<file path="src/rtl/time_set_input_if.sv">
// Signal bundle for the time-entry block: raw buttons and current time in, edited time and status out.
interface time_set_input_if;
    logic       btn_mode;
    logic       btn_up;
    logic       btn_down;
    logic [7:0] time_hours;
    logic [7:0] time_minutes;
    logic [7:0] set_hours;
    logic [7:0] set_minutes;
    logic       load;
    logic       editing;
    logic [1:0] field_sel;

    modport master (
        output btn_mode, btn_up, btn_down, time_hours, time_minutes,
        input  set_hours, set_minutes, load, editing, field_sel
    );

    modport slave (
        input  btn_mode, btn_up, btn_down, time_hours, time_minutes,
        output set_hours, set_minutes, load, editing, field_sel
    );
endinterface

</file>
<file path="src/rtl/time_set_input.sv">
// Debounced three-button BCD hours/minutes editor with a one-cycle commit strobe.
// Optional hold-to-repeat on up/down is enabled by defining TIME_SET_AUTO_REPEAT_EN.
module time_set_input #(
    parameter int DEBOUNCE_CYCLES = 1_000_000,
    parameter int REPEAT_DELAY    = 50_000_000,
    parameter int REPEAT_RATE     = 10_000_000
) (
    input logic            clk,
    input logic            rst_n,
    time_set_input_if.slave bus
);
    localparam int DW = $clog2(DEBOUNCE_CYCLES + 1);

    if (DEBOUNCE_CYCLES < 1 || REPEAT_DELAY < 1 || REPEAT_RATE < 1) begin : g_bad_param
        $error("time_set_input: timing parameters must be at least 1");
    end

    typedef enum logic [1:0] {IDLE, EDIT_H, EDIT_M, COMMIT} state_t;

    state_t        state, state_next;
    logic [7:0]    hours_q, hours_next, minutes_q, minutes_next;
    logic [2:0]    raw, sync1, sync2, deb, deb_d, press, rep, ev;
    logic [DW-1:0] db_cnt [3];
    logic          mode, up, down;

    // Bit 0 = mode, bit 1 = up, bit 2 = down throughout.
    assign raw   = {bus.btn_down, bus.btn_up, bus.btn_mode};
    assign press = deb & ~deb_d;

    function automatic logic [7:0] bcd_inc(input logic [7:0] v, input logic [7:0] max);
        if (v == max)         return 8'h00;
        if (v[3:0] == 4'h9)   return {v[7:4] + 4'h1, 4'h0};
        return {v[7:4], v[3:0] + 4'h1};
    endfunction

    function automatic logic [7:0] bcd_dec(input logic [7:0] v, input logic [7:0] max);
        if (v == 8'h00)       return max;
        if (v[3:0] == 4'h0)   return {v[7:4] - 4'h1, 4'h9};
        return {v[7:4], v[3:0] - 4'h1};
    endfunction

    // For well-formed BCD the byte ordering matches the decimal ordering.
    function automatic logic [7:0] bcd_sanitize(input logic [7:0] v, input logic [7:0] max);
        if (v[7:4] > 4'h9 || v[3:0] > 4'h9 || v > max) return 8'h00;
        return v;
    endfunction

    always_ff @(posedge clk or negedge rst_n) begin
        if (!rst_n) begin
            sync1 <= '0;
            sync2 <= '0;
            deb   <= '0;
            deb_d <= '0;
            ev    <= '0;
            for (int i = 0; i < 3; i++) db_cnt[i] <= '0;
        end else begin
            sync1 <= raw;
            sync2 <= sync1;
            deb_d <= deb;
            ev    <= press | rep;
            for (int i = 0; i < 3; i++) begin
                if (sync2[i] != deb[i]) begin
                    if (db_cnt[i] == DW'(DEBOUNCE_CYCLES - 1)) begin
                        deb[i]    <= sync2[i];
                        db_cnt[i] <= '0;
                    end else begin
                        db_cnt[i] <= db_cnt[i] + 1'b1;
                    end
                end else begin
                    db_cnt[i] <= '0;
                end
            end
        end
    end

`ifdef TIME_SET_AUTO_REPEAT_EN
    localparam int RMAX = (REPEAT_DELAY > REPEAT_RATE) ? REPEAT_DELAY : REPEAT_RATE;
    localparam int RW   = $clog2(RMAX + 1);

    logic [RW-1:0] rpt_cnt [2];
    logic [1:0]    rpt_first;
    logic          rpt_active;

    // rpt_cnt holds cycles since the last up/down event; zero means not armed.
    assign rpt_active = (state == EDIT_H || state == EDIT_M) && (state_next == state);

    always_comb begin
        rep = '0;
        for (int i = 0; i < 2; i++) begin
            rep[i+1] = rpt_active && deb[i+1] && !press[i+1] &&
                       (rpt_cnt[i] == (rpt_first[i] ? RW'(REPEAT_DELAY) : RW'(REPEAT_RATE)));
        end
    end

    always_ff @(posedge clk or negedge rst_n) begin
        if (!rst_n) begin
            rpt_first <= '1;
            for (int i = 0; i < 2; i++) rpt_cnt[i] <= '0;
        end else begin
            for (int i = 0; i < 2; i++) begin
                if (!rpt_active || !deb[i+1]) begin
                    rpt_cnt[i]   <= '0;
                    rpt_first[i] <= 1'b1;
                end else if (press[i+1]) begin
                    rpt_cnt[i]   <= RW'(1);
                    rpt_first[i] <= 1'b1;
                end else if (rep[i+1]) begin
                    rpt_cnt[i]   <= RW'(1);
                    rpt_first[i] <= 1'b0;
                end else if (rpt_cnt[i] != '0) begin
                    rpt_cnt[i]   <= rpt_cnt[i] + 1'b1;
                end
            end
        end
    end
`else
    assign rep = '0;
`endif

    assign mode = ev[0];
    assign up   = ev[1] & ~ev[2];
    assign down = ev[2] & ~ev[1];

    always_ff @(posedge clk or negedge rst_n) begin
        if (!rst_n) begin
            state     <= IDLE;
            hours_q   <= 8'h00;
            minutes_q <= 8'h00;
        end else begin
            state     <= state_next;
            hours_q   <= hours_next;
            minutes_q <= minutes_next;
        end
    end

    // Mode takes priority so a simultaneous up/down never alters the value.
    always_comb begin
        state_next   = state;
        hours_next   = hours_q;
        minutes_next = minutes_q;
        case (state)
            IDLE: if (mode) begin
                hours_next   = bcd_sanitize(bus.time_hours, 8'h23);
                minutes_next = bcd_sanitize(bus.time_minutes, 8'h59);
                state_next   = EDIT_H;
            end
            EDIT_H: begin
                if (mode)      state_next = EDIT_M;
                else if (up)   hours_next = bcd_inc(hours_q, 8'h23);
                else if (down) hours_next = bcd_dec(hours_q, 8'h23);
            end
            EDIT_M: begin
                if (mode)      state_next   = COMMIT;
                else if (up)   minutes_next = bcd_inc(minutes_q, 8'h59);
                else if (down) minutes_next = bcd_dec(minutes_q, 8'h59);
            end
            COMMIT:  state_next = IDLE;
            default: state_next = IDLE;
        endcase
    end

    assign bus.set_hours   = hours_q;
    assign bus.set_minutes = minutes_q;
    assign bus.load        = (state == COMMIT);
    assign bus.editing     = (state == EDIT_H) || (state == EDIT_M);
    assign bus.field_sel   = (state == EDIT_H) ? 2'd1 : (state == EDIT_M) ? 2'd2 : 2'd0;
endmodule

</file>
<file path="src/flat_wrapper.sv">
// flat-port wrapper written by rule: the top's interface ports become plain ports
module time_set_input_flat 
#(
    parameter int DEBOUNCE_CYCLES = 1_000_000,
    parameter int REPEAT_DELAY    = 50_000_000,
    parameter int REPEAT_RATE     = 10_000_000
)
  (clk, rst_n, bus_btn_mode, bus_btn_up, bus_btn_down, bus_time_hours, bus_time_minutes, bus_set_hours, bus_set_minutes, bus_load, bus_editing, bus_field_sel);
  time_set_input_if bus_i ();
  input logic clk;
  input logic rst_n;
  input wire logic [$bits(bus_i.btn_mode)-1:0] bus_btn_mode;
  input wire logic [$bits(bus_i.btn_up)-1:0] bus_btn_up;
  input wire logic [$bits(bus_i.btn_down)-1:0] bus_btn_down;
  input wire logic [$bits(bus_i.time_hours)-1:0] bus_time_hours;
  input wire logic [$bits(bus_i.time_minutes)-1:0] bus_time_minutes;
  output wire logic [$bits(bus_i.set_hours)-1:0] bus_set_hours;
  output wire logic [$bits(bus_i.set_minutes)-1:0] bus_set_minutes;
  output wire logic [$bits(bus_i.load)-1:0] bus_load;
  output wire logic [$bits(bus_i.editing)-1:0] bus_editing;
  output wire logic [$bits(bus_i.field_sel)-1:0] bus_field_sel;
  assign bus_i.btn_mode = bus_btn_mode;
  assign bus_i.btn_up = bus_btn_up;
  assign bus_i.btn_down = bus_btn_down;
  assign bus_i.time_hours = bus_time_hours;
  assign bus_i.time_minutes = bus_time_minutes;
  assign bus_set_hours = bus_i.set_hours;
  assign bus_set_minutes = bus_i.set_minutes;
  assign bus_load = bus_i.load;
  assign bus_editing = bus_i.editing;
  assign bus_field_sel = bus_i.field_sel;
  time_set_input #(.DEBOUNCE_CYCLES(DEBOUNCE_CYCLES), .REPEAT_DELAY(REPEAT_DELAY), .REPEAT_RATE(REPEAT_RATE)) u_core (.clk(clk), .rst_n(rst_n), .bus(bus_i));
endmodule
</file>
<file path="config.mk">
export PLATFORM = asap7
export DESIGN_NAME = time_set_input_flat
export DESIGN_NICKNAME = d
export VERILOG_FILES = /design/src/rtl/time_set_input_if.sv /design/src/rtl/time_set_input.sv /design/src/flat_wrapper.sv
export SDC_FILE = /design/constraint.sdc
export NUM_CORES = 1
export LEC_CHECK = 0
export BUFFER_PORTS_ARGS = -buffer_cell BUFx4_ASAP7_75t_R
export CORE_UTILIZATION = 61
export CORNER = TC
export DETAILED_ROUTE_END_ITERATION = 10
export PLACE_DENSITY_LB_ADDON = 0.08
export SLEW_MARGIN = 10
export SYNTH_ARGS = -nofsm -noshare
export SYNTH_HDL_FRONTEND = slang
export SYNTH_SLANG_ARGS = --single-unit
</file>
<file path="constraint.sdc">
# times in ps, capacitances in fF
create_clock -name clk -period 725 [get_ports clk]
set_input_delay 145 -clock clk [delete_from_list [all_inputs] [get_ports clk]]
set_output_delay 145 -clock clk [all_outputs]
set_load 1 [all_outputs]
</file>
Word level (Yosys, flattened, before mapping)
Index checks and enable logic that the tools add are counted.
- logic and storage cells: 170
- output and inout port bits: 20
- bits in registers: 93
- bits of input ports: 21
- equal/unequal tests: 24
- $add $sub $neg: 11
- reduce and logical (&&, ||, !) cells: 20
- $lt $le $gt $ge: 6
- mux-type cells: 88
- bitwise logic cells: 6
- operators by type and width (kind ; number):
    $mux 8 ; 28
    $mux 20 ; 6
    $add 20x1->20 const B ; 3
    $eq 20x20->1 const B ; 3
    $mux 1 ; 46
    $pmux 8 s2 ; 2
    $add 4x1->4 const B ; 4
    $gt 4x4->1 const B ; 4
    $logic_not 8->1 ; 2
    $sub 4x1->4 const B ; 4
    $reduce_and 6->1 ; 2
    $mux 2 ; 5
    $eq 4x4->1 const B ; 2
    $eq 8x6->1 const B ; 1
    $eq 8x7->1 const B ; 1
    $gt 8x6->1 const B ; 1
    $gt 8x7->1 const B ; 1
    $logic_not 4->1 ; 2
    $ne 4x1->1 const B ; 2
    $ne 4x4->1 const B ; 2
    $pmux 2 s4 ; 1
    $reduce_and 4->1 ; 2
    $ne 2x1->1 const B ; 3
    $ne 3x1->1 const B ; 2
    13 further kinds ; 26

Depth between registers and ports, before layout
Gate-level depths: netlist (run 1).
- word-level depth: 17
- depth in mapped cells: 8
- depth with buffers taken out: 6

Worst setup path after synthesis (run 1)
Ideal clock, no wire load.
- path type: register -> register
- from: register u_core.db_cnt[20] in the netlist's numbering
- to: register u_core.db_cnt[38] in the netlist's numbering
- setup slack: 339.8 ps
- buffers on the path: 1
- cell stages (with the launch flop): 8
- required time: 705.0 ps
- library setup time: 20.0 ps
- data arrival time: 365.2 ps
- cells stage by stage: DFFASRHQNx1 > OR5x1 > OR5x1 > BUFx3 > OR3x2 > OR4x1 > XOR2x2 > AND3x2
- cells in the longest elaborated chain, start to end: 3
- ends and longest elaborated chain (item ; line ; RTL):
    start: declaration ; time_set_input.sv:23 ; logic [DW-1:0] db_cnt [3];
    start signal: indexed assignment ; time_set_input.sv:67 ; db_cnt[i] <= db_cnt[i] + 1'b1;
    $add 20x1->20 / $eq 20x20->1 (equally long branches) ; time_set_input.sv:67, time_set_input.sv:63 ;
    $mux 20 (*) ; time_set_input.sv:63 ; if (db_cnt[i] == DW'(DEBOUNCE_CYCLES - 1)) begin
    $mux 20 (*) ; time_set_input.sv:62 ; if (sync2[i] != deb[i]) begin
Every way passes the cells marked *; elsewhere a longest branch is shown, timed or not.
A chain may end at the register's enable or synchronous reset.

Worst setup path after layout (run 1)
- from: register u_core.state[0]
- to: output bus_field_sel[0]
- cells in the longest elaborated chain, start to end: 2
- ends and longest elaborated chain (item ; line ; RTL):
    start: declaration ; time_set_input.sv:20 ; state_t state, state_next;
    start signal: assignment ; time_set_input.sv:130 ; state <= state_next;
    $eq 2x1->1 ; time_set_input.sv:166 ; assign bus.field_sel = (state == EDIT_H) ? 2'd1 : (state == EDIT_M) ? 2'd2 : 2'd0;
    $mux 2 ; time_set_input.sv:166 ;
    end: declaration ; flat_wrapper.sv:21 ; output wire logic [$bits(bus_i.field_sel)-1:0] bus_field_sel;
No other way between the ends.

==> results by group, run 1 <==
Setup path
  • Worst Path Required: 580 ps
  • Critical path class: flop to output port
  • CP Launch Type: flop
  • Critical path endpoint category: output port
  • CP cell instances: INVx1 > NAND2x1 > INVx1 > BUFx4
  • Crit Path Max Fanout: 10
  • Crit path largest cell delay: 90 ps
  • Most used cell, CP: INVx1
  • Critical path's slowest cell: DFFASRHQNx1
  • WP data arrival: 313 ps

Cells and area
  • Post-Layout Cell Count: 718
  • Nets: 654
  • Util after Layout: 0.7186
  • Post-route cell area: 85.07 um^2
  • Diodes inserted: 0
  • Most frequent cells in the layout: DFFASRHQNx1 (93), TIEHIx1 (93), AND3x1 (59)
  • Area growth from synthesis to layout: 14.64%
  • Share of post-route cells with drive strength above 1: 0.2461

Global routing
  • GRT Util Overall: 0.09191
  • Vias in the first global route: 4698
  • Global-route wire length before repair: 2078 um
  • Largest net degree at the start of global routing: 94
  • GR Overflow Total: 0

Logic synthesis
  • Async SR Flop Fraction: 1.000
  • Distinct cells, synth: 33
  • #FFs+latches synth: 93
  • Top FF cell, synth: DFFASRHQNx1
  • Leading area contributor after synthesis: DFFASRHQNx1
  • Mapped Area: 74.21 um^2
  • Synth top area cells: DFFASRHQNx1 (48%), AND3x1 (7.0%), NAND2x1 (5.9%), OAI21x1 (3.5%), OA21x2 (3.0%)
  • Sequential fraction of the synthesis area: 0.4750
  • Cell count after synthesis: 509
  • Syn Area/Cell: 0.1458 um^2
  • Share of the synthesized area in the top cell type: 0.4750
  • Ys Warns: 1

Floorplan
  • Core area: 118.4 um^2
  • Starting density of the core: 0.6268
  • DIE AREA: 169.8 um^2
  • Die X-Extent: 13.03 um
  • # IOs: 41
  • Rows: 40
  • Chip height: 13.03 um

Status
  • Status: finished clean

Route
  • Final WL: 1221 um
  • Pre-Repair DR Iteration Count: 3
  • Final antenna-violating net count: 0
  • Routed via count: 5095
  • DRC: 0
  • Vias per cell: 7.096
  • Starting DRT DRC Count: 120
  • Wire per inst: 1.701 um

Timing
  • Worst Skew: 4.290 ps
  • Final setup fails: 0
  • Setup_tns: 0 ps
  • RSZ-0062 raised after global routing: no
  • Final WS setup: 266.7 ps
  • Fin crit share: 0.6322
  • Max Clock Freq: 2.182 GHz
  • Least-Margin Pin Slew: 233.2 ps
  • Slew Viols, Final: 0
  • Final hold viol count: 0
  • Final min period: 458.3 ps
  • Worst rel slew slack: 0.2712

Placed design
  • DP Cell Count: 702
  • GP Congestion: 0.5726
  • Post-place instance area: 83.25 um^2
  • Port Buffers: 40
  • HPWL Detailed: 901 um
  • Setup WS pre-CTS: 322.3 ps

Clocking
  • Hold bufs inserted after CTS: 0
  • Worst-Skew Late Latency: 65 ps
  • Clock Tree Buf Depth: 2
  • Post_cts resized: 0
  • # clock sinks: 93
  • CTS root buf: BUFx4
  • H-tree depth: 3
  • Post CTS Setup Buffer Count: 0
  • CTS tree: done
  • TritonCTS buffer count: 9
  • Clock slew at reported path FFs: 27 ps

Min path
  • HP Class: flop to flop

Power
  • P per Cell Area: 2324 mW/mm^2
  • Leakage power figure: 65.09 nW
  • Worst vdd ir: 1.465 mV

Run
  • Max cap viols: 0
[power breakdown]
group / total (W) / internal [W] / leakage, nW / switching (W)
clock network: 0.0000905 / 0.0000402 / 2.27 / 0.0000503
registers: 0.0000906 / 0.0000888 / 13.6 / 0.00000185
logic: 0.0000165 / 0.00000598 / 49.2 / 0.0000105
[registers in the layout, summed over array words and instances (netlist names)]
register	cells
u_core.deb	3
u_core.ev	3
u_core.db_cnt	60
u_core.bus.set_hours	8
u_core.deb_d	3
u_core.bus.set_minutes	8
u_core.sync2	3
u_core.sync1	3
u_core.state	2
[worst max-delay path, delay by kind of cell (launching register included)]
kind          cells  cell delay (ps)
buf+inv           3              120
flops             1               90
simple gates      1               38
[through the flow]
step | hold slack [ps] | power, W
after global placement | 46.87 | 0.0001098
final | 43.16 | 0.0001977
after CTS | 43.17 | 0.0001992
after global routing | 45.22 | 0.0002044
after detailed placement | 47.36 | 0.0001100
after floorplan | 46.63 | 0.0001031
[cells by family (layout without fill, tap and decap cells)]
family | Yosys count | count (layout) | share of synthesized area
AND/OR/NAND/NOR | 227 | 227 | 0.2794
AO/OA/AOI/OAI | 103 | 103 | 0.1574
flip-flops | 93 | 93 | 0.4750
buffers and inverters | 66 | 103 | 0.04656
XOR/XNOR | 19 | 19 | 0.04106
other | 1 | 93 | 0.0005894
[synthesized netlist by cell type (all sizes together), types with 7 or more instances]
cell       count
OR5           12
AND2          25
OA211          7
NOR2           7
OA21          22
INV           47
NAND2         50
OAI21         22
OR4           13
AND4          11
AND3          61
XOR2          14
AO21          21
AOI21         10
OR3           25
BUF           19
DFFASRHQN     93
OR2           20
[layout make-up]
class	instances	area [um^2]
fillers	614	33.32
inverters	47	2.056
tie cells	93	4.068
well taps	80	2.333
multi-input cells	349	35.46
clock inverters	4	0.3499
clock buffers	12	1.473
repair buffers	40	4.082
flip-flops and latches	93	35.25
[final timing paths]
check / from / end / slack, ps / cells past startpoint
max in group asynchronous: rst_n / u_core.db_cnt[26] / 551 / 1
min in group asynchronous: rst_n / u_core.db_cnt[52] / 109 / 1
worst min-delay path: u_core.sync1[0] / u_core.sync2[0] / 43 / 1
worst max register to register: u_core.db_cnt[20] / u_core.db_cnt[38] / 321 / 6
worst max-delay path: u_core.state[0] / bus_field_sel[0] / 267 / 4
worst min register to register: u_core.sync1[0] / u_core.sync2[0] / 43 / 1
[routing by layer]
layer	vias up	GRT usage	wire length, um
M2	2850	0.2213	473
M5	0	0.02051	24
M7	-	0	0
M4	24	0.02417	107
M6	0	0	0
M3	285	0.1862	615
M1	1936	-	-
(Power assumes the default switching activity.)
==> inputs of run 2 (changes only) <==
- clock period: 725 -> 450 ps (I/O delays scaled with it)
==> results by group, run 2 (synthesis gave the netlist of run 1 again) <==
Cells and area
  • Layout filler cell count: 591
  • Share of post-route cells with drive strength above 1: 0.2461
  • Area of the multi-input gates: 35.46 um^2
  • Util after Layout: 0.7174
  • FF/Latch Area: 35.25 um^2
  • Max reg flops: 60
  • Nets: 654
  • Diodes inserted: 0
  • Area growth from synthesis to layout: 14.44%
  • Most frequent cells in the layout: DFFASRHQNx1 (93), TIEHIx1 (93), AND3x1 (59)
  • Most flops, register: u_core.db_cnt

Floorplan
  • Rows: 40
  • Core area: 118.4 um^2
  • Die X-Extent: 13.03 um
  • # IOs: 41
  • DIE AREA: 169.8 um^2
  • Chip height: 13.03 um
  • Starting density of the core: 0.6268

Placed design
  • HPWL Detailed: 879.2 um
  • GP Congestion: 0.5617
  • Port Buffers: 40

Clocking
  • Post CTS Setup Buffer Count: 0
  • TritonCTS buffer count: 9
  • Worst-Skew Late Latency: 65 ps
  • CTS tree: done
  • H-tree depth: 3
  • Hold bufs inserted after CTS: 0
  • Clock Tree Buf Depth: 2
  • Post_cts resized: 0
  • CTS root buf: BUFx4
  • # clock sinks: 93
  • Clock slew at reported path FFs: 28 ps

Setup path
  • FF-to-FF setup slack: 44 ps
  • Critical path class: flop to output port
  • Crit path largest cell delay: 90 ps
  • Crit Path Max Fanout: 10
  • Worst Path Required: 360 ps
  • CP Launch Type: flop
  • WP data arrival: 320 ps
  • CP cell instances: INVx1 > NAND2x1 > INVx1 > BUFx4
  • Critical path's slowest cell: DFFASRHQNx1
  • Most used cell, CP: INVx1
  • Critical path endpoint category: output port

Timing
  • Worst rel slew slack: 0.1801
  • Final setup fails: 0
  • Max Clock Freq: 2.439 GHz
  • RSZ-0062 raised after global routing: no
  • Worst Skew: 4.662 ps
  • Final hold viol count: 0
  • Slew Viols, Final: 0
  • Least-Margin Pin Slew: 262.4 ps
  • Fin crit share: 0.9110
  • Setup_tns: 0 ps
  • Final min period: 410.0 ps

Power
  • P per Cell Area: 3670 mW/mm^2
  • Leakage power figure: 64.87 nW
  • Total power: 0.0003117 W
  • Worst vdd ir: 2.382 mV

Global routing
  • Vias in the first global route: 4715
  • Global-route wire length before repair: 2070 um
  • GR Overflow Total: 0
  • GRT Util Overall: 0.09160
  • Largest net degree at the start of global routing: 94

Route
  • Starting DRT DRC Count: 109
  • Pre-Repair DR Iteration Count: 3
  • DRC: 0
  • Routed via count: 5145
  • Final WL: 1212 um
  • Wire per inst: 1.688 um
  • Final antenna-violating net count: 0
  • Vias per cell: 7.166

Status
  • Status: finished clean

Run
  • Max cap viols: 0

Min path
  • HP Class: input pin to flop
-- run 2: final timing paths --
path / from / end / depth (start not counted)
min reg2reg: u_core.sync1[2] / u_core.sync2[2] / 1
max in group asynchronous: rst_n / u_core.bus.set_hours[6] / 1
max: u_core.state[0] / bus_field_sel[0] / 4
min in group asynchronous: rst_n / u_core.db_cnt[54] / 1
min: bus_btn_down / u_core.sync1[2] / 1
max reg2reg: u_core.db_cnt[20] / u_core.db_cnt[38] / 6
-- run 2: routing by layer --
layer  routed length (um)  vias up  GRT usage  share of wire
M1                      -     1936          -              -
M4                    132       32    0.02441           0.11
M7                      0        -          0              0
M2                    436     2852     0.2169           0.36
M6                      0        0          0              0
M3                    614      323     0.1847           0.51
M5                     29        2    0.02521          0.024
-- run 2: metrics by stage --
step | cells | cell area, um^2 | hold WS [ps] | setup slack (ps)
finish | 718 | 84.93 | 28.51 | 40.04
global route | 718 | 84.93 | 23.51 | 24.36
CTS | 718 | 84.93 | 27.04 | 38.62
detailed placement | 702 | 83.25 | 47.37 | 48.53
global placement | 702 | 83.25 | 46.69 | 51.90
floorplan | 601 | 78.24 | 46.63 | 64.79
-- run 2: cell type report --
| type | instances | area share |
|---|---|---|
| Tie cell | 93 | 0.04790 |
| Tap cell | 80 | 0.02747 |
| Clock inverter | 6 | 0.006524 |
| Timing Repair Buffer | 40 | 0.04807 |
| Inverter | 47 | 0.02421 |
| Multi-Input combinational cell | 349 | 0.4175 |
| Sequential cell | 93 | 0.4151 |
| Clock buffer | 10 | 0.01322 |
-- run 2: power breakdown --
group | leakage (nW) | internal [W] | switching, W
logic | 49.2 | 0.00000963 | 0.0000168
registers | 13.6 | 0.000143 | 0.00000294
clock network | 2.05 | 0.0000528 | 0.0000865
total | 64.9 | 0.000205 | 0.000106
-- run 2: worst max-delay path: cells and delay by family (launching register included) --
| kind | cells | cell delay, ps |
|---|---|---|
| buf+inv | 3 | 123 |
| flops | 1 | 90 |
| simple gates | 1 | 41 |
==> inputs of run 3 (changes only) <==
--- a/config.mk
+++ b/config.mk
@@ -7,5 +7,6 @@
 export LEC_CHECK = 0
 export BUFFER_PORTS_ARGS = -buffer_cell BUFx4_ASAP7_75t_R
-export CORE_UTILIZATION = 61
+export CAP_MARGIN = 40
+export CORE_UTILIZATION = 55
 export CORNER = TC
 export DETAILED_ROUTE_END_ITERATION = 10
==> constraint.sdc (replaced) <==
# times in ps, capacitances in fF
create_clock -name clk -period 450 [get_ports clk]
set_input_delay 67.5 -clock clk [delete_from_list [all_inputs] [get_ports clk]]
set_output_delay 67.5 -clock clk [all_outputs]
set_load 1 [all_outputs]
==> results by group, run 3 (synthesis gave the netlist of run 1 again) <==
Route
  • Starting DRT DRC Count: 124
  • Pre-Repair DR Iteration Count: 4
  • Routed via count: 5066
  • DRC: 0
  • Final antenna-violating net count: 0
  • Final WL: 1256 um
  • Vias per cell: 7.017
  • Wire per inst: 1.740 um

Clocking
  • TritonCTS buffer count: 9
  • H-tree depth: 3
  • CTS tree: done
  • Clock slew at reported path FFs: 26 ps
  • Post_cts resized: 0
  • Hold bufs inserted after CTS: 0
  • Worst-Skew Late Latency: 65 ps
  • # clock sinks: 93
  • Clock Tree Buf Depth: 2
  • CTS root buf: BUFx4
  • Post CTS Setup Buffer Count: 0

Cells and area
  • Diodes inserted: 0
  • Layout filler cell count: 712
  • Area growth from synthesis to layout: 14.99%
  • Share of post-route cells with drive strength above 1: 0.2461
  • Max reg flops: 60
  • Post-Layout Cell Count: 722
  • Post-route cell area: 85.34 um^2
  • Util after Layout: 0.6512
  • Most frequent cells in the layout: DFFASRHQNx1 (93), TIEHIx1 (93), AND3x1 (59)
  • Nets: 654
  • Most flops, register: u_core.db_cnt

Setup path
  • WP buf/inv: 0
  • Critical path endpoint category: flop
  • CP cell instances: OR5x1 > OR5x1 > OR3x2 > OR4x1 > XOR2x2 > AND3x2
  • FF-to-FF End: u_core.db_cnt[38]
  • FF-to-FF path depth: 6
  • Crit path largest cell delay: 79 ps
  • Critical path class: flop to flop
  • R2r startpoint: u_core.db_cnt[20]
  • Worst path top cell family by delay: simple AND/OR/NAND/NOR gates
  • Most used cell, CP: OR5x1
  • Critical path's slowest cell: DFFASRHQNx1
  • WP data arrival: 455 ps
  • FF-to-FF setup slack: 44 ps
  • Crit Path Max Fanout: 7
  • Worst Path Required: 499 ps
  • CP Launch Type: flop

Floorplan
  • # IOs: 41
  • Rows: 42
  • Starting density of the core: 0.5663
  • Core area: 131.0 um^2
  • Die X-Extent: 13.62 um
  • Chip height: 13.62 um
  • DIE AREA: 185.4 um^2

Timing
  • Worst rel slew slack: 0.2306
  • Worst hold slack: 6.776 ps
  • RSZ-0062 raised after global routing: no
  • Least-Margin Pin Slew: 246.2 ps
  • Fin crit share: 0.9033
  • Final min period: 406.5 ps
  • Final setup fails: 0
  • Slew Viols, Final: 0
  • Worst Skew: 5.091 ps
  • Max Clock Freq: 2.460 GHz
  • Setup_tns: 0 ps
  • Final hold viol count: 0

Min path
  • HP Class: input pin to flop
  • Hold path startpoint: bus_btn_mode
  • Worst Hold End: u_core.sync1[0]
  • Min-Delay Path Depth: 1

Power
  • Sw Share: 0.2987
  • Combinational fraction of design power: 0.080
  • Leakage power figure: 65.37 nW
  • Switching pwr: 0.00009851 W
  • Worst vdd ir: 2.054 mV
  • Clk pwr share: 0.477
  • Int Power: 0.0002312 W
  • P per Cell Area: 3864 mW/mm^2
  • Sequential share of power: 0.443

Global routing
  • Global-route wire length before repair: 2117 um
  • GRT Util Overall: 0.08740
  • Vias in the first global route: 4719
  • GR Overflow Total: 0
  • Largest net degree at the start of global routing: 94

Placed design
  • DP Cell Count: 706
  • Port Buffers: 40
  • HPWL Detailed: 906.1 um
  • GP Congestion: 0.5709
  • Post-place instance area: 83.37 um^2

Status
  • Status: finished clean

Run
  • Max cap viols: 0
## run 3: changes by cell type in the layout (fill, tap and decap cells not counted)
cell	before	now
BUFx10	1	4
BUFx2	0	2
INVx3	3	0
INVx4	0	1
INVx5	1	0
INVx6	2	0
## run 3: cell type report
| class | count | area (um^2) | share of cell area |
|---|---|---|---|
| sequential | 93 | 35.25 | 0.4131 |
| multi-input combinational | 349 | 35.46 | 0.4155 |
| clock inverter | 1 | 0.08748 | 0.001025 |
| timing repair buffer | 40 | 4.082 | 0.04784 |
| clock buffer | 15 | 1.881 | 0.02204 |
| inverter | 47 | 2.056 | 0.02409 |
| tap | 84 | 2.449 | 0.02870 |
| tie | 93 | 4.068 | 0.04767 |
## run 3: power groups by stage
stage	registers, W	logic (W)	clock network [W]
floorplan	0.000150	0.0000156	0
global placement	0.000151	0.0000261	0
detailed placement	0.000151	0.0000262	0
CTS	0.000146	0.0000263	0.000160
global route	0.000146	0.0000284	0.000168
finish	0.000146	0.0000265	0.000157
## run 3: routing by layer
layer / global-route usage / wire length (um) / vias to the layer above
M5: 0.02308 / 30 / 0
M1: - / - / 1936
M7: 0 / 0 / -
M6: 0 / 0 / 0
M4: 0.02449 / 110 / 35
M2: 0.2051 / 479 / 2839
M3: 0.1768 / 635 / 256
## run 3: stage by stage
step / worst slack [ps] / power [W]
3_5_place_dp: 46.98 / 0.0001771
2_1_floorplan: 64.79 / 0.0001661
6_report: 43.51 / 0.0003297
3_3_place_gp: 53.78 / 0.0001767
5_1_grt: 34.55 / 0.0003423
4_1_cts: 43.87 / 0.0003321
## run 3: worst max path at each step
stage,startpoint,to,slack (ps),cells after the start
3_3_place_gp,u_core.db_cnt[20],u_core.db_cnt[38],54,6
2_1_floorplan,u_core.db_cnt[20],u_core.db_cnt[38],65,7
3_5_place_dp,u_core.db_cnt[20],u_core.db_cnt[38],47,6
6_report,u_core.db_cnt[20],u_core.db_cnt[38],44,6
4_1_cts,u_core.db_cnt[20],u_core.db_cnt[38],44,6
5_1_grt,u_core.db_cnt[20],u_core.db_cnt[38],35,6
